File: src/rtl/seq_multiplier_if.sv
// rtl/seq_multiplier_if.sv - start/busy/done handshake bundle for the sequential multiplier
interface seq_multiplier_if #(
  parameter int WIDTH = 4
);
  logic                 start;
  logic                 is_signed;
  logic [WIDTH-1:0]     m;
  logic [WIDTH-1:0]     q;
  logic                 busy;
  logic                 done;
  logic [2*WIDTH-1:0]   p;

  modport master (
    output start, is_signed, m, q,
    input  busy, done, p
  );

  modport slave (
    input  start, is_signed, m, q,
    output busy, done, p
  );
endinterface

File: src/rtl/seq_multiplier.sv
// rtl/seq_multiplier.sv - iterative shift-and-add multiplier, one partial product per clock
module seq_multiplier #(
  parameter int WIDTH = 4
) (
  input logic           clk,
  input logic           reset,
  seq_multiplier_if.slave bus
);
  localparam int CW = $clog2(WIDTH) + 1;

  localparam logic [1:0] IDLE = 2'd0;
  localparam logic [1:0] RUN  = 2'd1;
  localparam logic [1:0] FIX  = 2'd2;

  logic [1:0]         state;
  logic [CW-1:0]      count;
  logic [WIDTH-1:0]   qmag;
  logic [2*WIDTH-1:0] mshift;
  logic [2*WIDTH-1:0] acc;
  logic               neg;
  logic               done_r;
  logic [2*WIDTH-1:0] p_r;

  logic [WIDTH-1:0]   m_abs;
  logic [WIDTH-1:0]   q_abs;
  logic [2*WIDTH-1:0] addend;
  logic [2*WIDTH-1:0] result;
  logic               last_step;

  // The most negative operand negates to itself, which is its correct unsigned magnitude.
  always_comb begin
    m_abs = bus.m;
    q_abs = bus.q;
    if (bus.is_signed && bus.m[WIDTH-1]) m_abs = ~bus.m + WIDTH'(1);
    if (bus.is_signed && bus.q[WIDTH-1]) q_abs = ~bus.q + WIDTH'(1);
  end

  // Multiplier bits are consumed from qmag[0] while the multiplicand walks left.
  always_comb begin
    addend    = qmag[0] ? mshift : '0;
    result    = neg ? (~acc + (2*WIDTH)'(1)) : acc;
    last_step = (count == CW'(WIDTH - 1));
  end

  always_ff @(posedge clk) begin
    if (reset) begin
      state  <= IDLE;
      count  <= '0;
      qmag   <= '0;
      mshift <= '0;
      acc    <= '0;
      neg    <= 1'b0;
      done_r <= 1'b0;
      p_r    <= '0;
    end else begin
      done_r <= 1'b0;
      case (state)
        IDLE: begin
          if (bus.start) begin
            qmag   <= q_abs;
            mshift <= {{WIDTH{1'b0}}, m_abs};
            neg    <= bus.is_signed & (bus.m[WIDTH-1] ^ bus.q[WIDTH-1]);
            acc    <= '0;
            count  <= '0;
            state  <= RUN;
          end
        end
        RUN: begin
          acc    <= acc + addend;
          mshift <= mshift << 1;
          qmag   <= qmag >> 1;
          count  <= count + CW'(1);
          if (last_step) state <= FIX;
        end
        FIX: begin
          p_r    <= result;
          done_r <= 1'b1;
          state  <= IDLE;
        end
        default: state <= IDLE;
      endcase
    end
  end

  assign bus.busy = (state != IDLE);
  assign bus.done = done_r;
  assign bus.p    = p_r;
endmodule

File: src/flat_wrapper.sv
// flat-port wrapper written by rule: the top's interface ports become plain ports
module seq_multiplier_flat 
#(
  parameter int WIDTH = 4
)
  (clk, reset, bus_start, bus_is_signed, bus_m, bus_q, bus_busy, bus_done, bus_p);
  seq_multiplier_if #(.WIDTH(WIDTH)) bus_i ();
  input logic clk;
  input logic reset;
  input wire logic [$bits(bus_i.start)-1:0] bus_start;
  input wire logic [$bits(bus_i.is_signed)-1:0] bus_is_signed;
  input wire logic [$bits(bus_i.m)-1:0] bus_m;
  input wire logic [$bits(bus_i.q)-1:0] bus_q;
  output wire logic [$bits(bus_i.busy)-1:0] bus_busy;
  output wire logic [$bits(bus_i.done)-1:0] bus_done;
  output wire logic [$bits(bus_i.p)-1:0] bus_p;
  assign bus_i.start = bus_start;
  assign bus_i.is_signed = bus_is_signed;
  assign bus_i.m = bus_m;
  assign bus_i.q = bus_q;
  assign bus_busy = bus_i.busy;
  assign bus_done = bus_i.done;
  assign bus_p = bus_i.p;
  seq_multiplier #(.WIDTH(WIDTH)) u_core (.clk(clk), .reset(reset), .bus(bus_i));
endmodule
File: config.mk
export PLATFORM = asap7
export DESIGN_NAME = seq_multiplier_flat
export DESIGN_NICKNAME = d
export VERILOG_FILES = /design/src/rtl/seq_multiplier_if.sv /design/src/rtl/seq_multiplier.sv /design/src/flat_wrapper.sv
export SDC_FILE = /design/constraint.sdc
export NUM_CORES = 1
export LEC_CHECK = 0
export BUFFER_PORTS_ARGS = -buffer_cell BUFx3_ASAP7_75t_R
export CAP_MARGIN = 25
export CORE_MARGIN = 3
export CORE_UTILIZATION = 59
export CORNER = TC
export DETAILED_ROUTE_END_ITERATION = 6
export PLACE_DENSITY = 0.86
export SLEW_MARGIN = 30
export SYNTH_ARGS = -nofsm -noshare
export SYNTH_HDL_FRONTEND = slang
export SYNTH_SLANG_ARGS = --single-unit
export TNS_END_PERCENT = 100
File: constraint.sdc
# times in ps, capacitances in fF
create_clock -name clk -period 485 [get_ports clk]
set_input_delay 24.25 -clock clk [delete_from_list [all_inputs] [get_ports clk]]
set_output_delay 24.25 -clock clk [all_outputs]
set_load 3 [all_outputs]
==> results.md <==
Yosys:
- The largest total area in the synthesized netlist belongs to DFFHQNx1.
- The netlist uses 34 different library cells.
- The proportion of netlist area held by the largest area contributor is 0.327.
- Counting every net in the synthesized netlist gives 253.
- The netlist area before placement is 31.2 um^2.
- The flip-flop and latch count after synthesis is 35.
- The synthesized area per cell is around 0.13 um^2.
- For this run, the register share of the synthesized area comes to 0.327.
- The number of warnings reported in the yosys synthesis log is 1.
- The dominant register cell in the synthesized netlist is DFFHQNx1.
- The async set or reset register ratio after synthesis is 0.
- Ranked by total cell area, the synthesized netlist is headed by DFFHQNx1 33%, XNOR2x2 7.2%, AO21x1 6.7%.
- The number of standard cells after synthesis is 240.

Clocking:
- The number of buffers created by CTS is 5.
- The insertion delay of the later-clocked pin in the worst-skew pair is 52 ps.
- The maximum buffer depth of the clock tree is 2.
- The maximum level of the CTS H-tree is 2.
- The clock sink count is 35.
- Clock-pin slew was measured on the worst setup and hold paths at 31 ps.
- TritonCTS built the clock tree.
- The buffer cell driving the clock tree root is BUFx2.

Global route:
- Across every metal layer, demand over resource in global routing totals 0.0368.
- For this run the aggregate overflow at the end of global routing stands at 0.
- The maximum number of pins on one net before global-route repair is 17.
- The number of global-route vias before repair was 1921.
- The first global-routing pass estimated 873 um of wire.

STA:
- Setup slack closes at 100 ps.
- The hold violation total from the final report is 0.
- Setup repair after global routing left no endpoint under its margin.
- For the finished layout, the period the worst path requires is between 300 and 400 ps.
- The transition at the pin with the smallest max-transition slack is 126 ps.
- The clock skew after layout is 4.17 ps.
- For the final routed database, the setup TNS stands at 0 ps.
- The final number of max-transition violations is 0.
- The worst pin sits at a relative slew slack of 0.605.
- Setup violations remaining at the end of the flow were counted as 0.
- The achievable clock frequency is approximately 2.6 GHz.
- The worst hold margin is 3.21 ps.
- Of the available clock period, the critical path in the final layout requires 0.793.

Floorplan:
- The core region is 50.8 um^2.
- The initialized floorplan defines 26 standard-cell rows.
- For this configuration, the core starts out at a cell density of 0.615.
- The die boundary height is around 13 um.
- The top-level I/O count is 22.
- From left edge to right edge, the die measures 13.3 um.
- The overall die area is 176 um^2.

Critical path:
- Traced cell by cell, the critical path runs through OR3x1, FAx1, INVx1, OR3x1, AO32x1, OA211x2, XNOR2x1, OA21x2, OAI21x1.
- The most numerous cell type found on the critical path is OR3x1.
- The kind of critical path is flop to flop.
- In this run the worst path has a maximum fanout of 9.
- STA puts the critical path data required time at around 520 ps.
- The peak per-stage delay on the critical path is approximately 85 ps.
- The kind of end point of the critical path is a flop.
- STA classifies the critical path startpoint as a flop.
- On the critical path, the stage with the largest delay is an instance of DFFHQNx1.
- For the worst setup path, the data arrival time is 422 ps.

Detailed routing:
- For this run, design rule violations remaining after detail routing come to 0.
- In this run, the number of DRC markers left after iteration 0 of detailed routing was 51.
- The detailed router placed about 2100 vias in this run.
- The first-pass detailed-route iteration total is 2.
- The sum of routed wire length over all layers is about 530 um.
- The detail route stage leaves a number of antenna-violating nets equal to 0.
- The post-detailed-route wirelength per cell is 1.71 um.
- Using the TritonRoute via totals, the vias-per-cell ratio works out to 6.69.

Power:
- The static power due to leakage is ~32 nW.
- In this run the power density over the cells is 5150 mW/mm^2.
- The proportion of total power due to net switching is 0.282.
- The share of total power dissipated in the clock network is 0.274.
- For this design the total switching power over the nets is 0.0495 mW.
- Internal power comes to 0.126 mW.
- The combinational fraction of design power is 0.176.
- The share of total power dissipated in sequential elements is 0.550.
- The maximum VDD drop is 1270 uV.

Final layout:
- In the final layout, the share of cells above drive strength 1 is 0.400.
- The number of nets in the layout is 267.
- The filler cells instantiated in the layout total approximately 270.
- The multi-input combinational cells in the finished layout cover a total of 18.5 um^2.
- The area growth from synthesis to layout is 8.96%.
- The post-route cell area is about 34 um^2.
- The area taken by flip-flops and latches is 10.2 um^2.
- The number of antenna diodes is 0.

Placed design:
- After legalization and detailed placement, the total HPWL measured 409 um.
- The cell area after placement is around 33 um^2.
- The congestion estimate from routability-driven global placement came to about 0.52.
- The number of port buffers is 21.
- The placement-stage worst setup slack is 104 ps.

Min path:
- The tightest min-delay check is of the primary input to flop type.

Outcome:
- The flow ran to the end, and the final reports show no timing, DRC or antenna violations.

Flow run:
- Max-cap violations in this run came to 0.
-- final timing paths --
check	startpoint	endpoint	slack (ps)	cells past startpoint
min reg2reg	u_core.mshift[7]	u_core.mshift[7]	52	1
max	u_core.acc[0]	u_core.acc[6]	100	9
max reg2reg	u_core.acc[0]	u_core.acc[6]	100	9
min	bus_is_signed	u_core.mshift[3]	3	3
-- timing repair --
item                                    CTS  global route
endpoints found under the setup margin    0             0
gates resized for setup                   0             0
hold buffers                              1             1
hold endpoints to repair                  7             1
setup buffers                             0             0
-- final cells by class --
| cell class | count | share of cell area |
|---|---|---|
| multi-input combinational | 164 | 0.544 |
| sequential | 35 | 0.300 |
| timing repair buffer | 24 | 0.0608 |
| tap | 52 | 0.0445 |
| inverter | 24 | 0.0308 |
| clock buffer | 8 | 0.0197 |
-- critical path: cells and delay by family (launching register included) --
family | cells | cell delay, ps
AOI/OAI and AO/OA | 4 | 110
and+or+nand+nor | 2 | 88
DFF | 1 | 85
adders and majority gates | 1 | 35
buffers and inverters | 1 | 26
xor gates and xnor gates | 1 | 25
-- kinds of logic after synthesis --
| family | count (synthesis) | share of synthesized area |
|---|---|---|
| compound gates | 80 | 0.296 |
| xor+xnor | 21 | 0.108 |
| fa+ha+maj | 3 | 0.0149 |
| buf+inv | 41 | 0.0803 |
| flops | 35 | 0.327 |
| simple gates | 60 | 0.174 |
-- layer usage --
| layer | GRT usage | vias to the layer above | wire length (um) |
|---|---|---|---|
| M1 | - | 853 | - |
| M2 | 0.0742 | 1102 | 199 |
| M3 | 0.0710 | 89 | 249 |
| M4 | 0.0250 | 9 | 70 |
| M5 | 0.00878 | 0 | 8 |
| M6 | 0 | 0 | 0 |
| M7 | 0 | - | 0 |
-- cells in the mapped netlist, types with 5 or more instances --
library cell,number
NAND2x1,5
NOR2x1,11
OAI22x1,11
OAI21x1,5
OR2x2,14
OA21x2,13
AO21x1,24
DFFHQNx1,35
INVx1,24
OR3x1,11
XOR2x2,6
OA211x2,13
BUFx2,12
AND3x1,11
XNOR2x2,14
-- power groups by stage --
stage          clock, mW  sequential, mW  combinational, mW
3_3_place_gp           0           0.100             0.0305
2_1_floorplan          0          0.0961             0.0311
5_1_grt           0.0515          0.0967             0.0322
6_report          0.0480          0.0963             0.0309
4_1_cts           0.0486          0.0963             0.0308
3_5_place_dp           0           0.100             0.0306
-- cell usage in the layout (no fill, tap or decap), types with 2 or more instances in the layout --
master    instances
BUFx3            22
AO21x1           24
BUFx2             8
AO32x1            2
OAI22x1          11
NOR2x1           11
OA21x2           13
INVx1            24
BUFx4f            2
OAI21x1           5
AOI21x1           3
AO221x1           3
AND3x1           11
OR3x1            11
OA211x2          13
XOR2x2            6
DFFHQNx1         35
MAJx2             2
AND2x2            4
OR2x2            14
XNOR2x2          14
NAND2x1           5
NAND3x1           2
-- metrics by stage --
| step | util | power, mW | std cells |
|---|---|---|---|
| 6_report | 0.670 | 0.175 | 307 |
| 3_5_place_dp | 0.654 | 0.131 | 297 |
| 5_1_grt | 0.670 | 0.180 | 307 |
| 4_1_cts | 0.669 | 0.176 | 306 |
| 3_3_place_gp | 0.654 | 0.130 | 297 |
| 2_1_floorplan | - | 0.127 | 240 |
-- registers in the layout (all words and copies together) (netlist names) --
register / cells
u_core.qmag: 4
u_core.count: 3
u_core.bus.done: 1
u_core.bus.p: 8
u_core.neg: 1
u_core.mshift: 8
u_core.state: 2
u_core.acc: 8
Power figures use the tool's default switching activity.
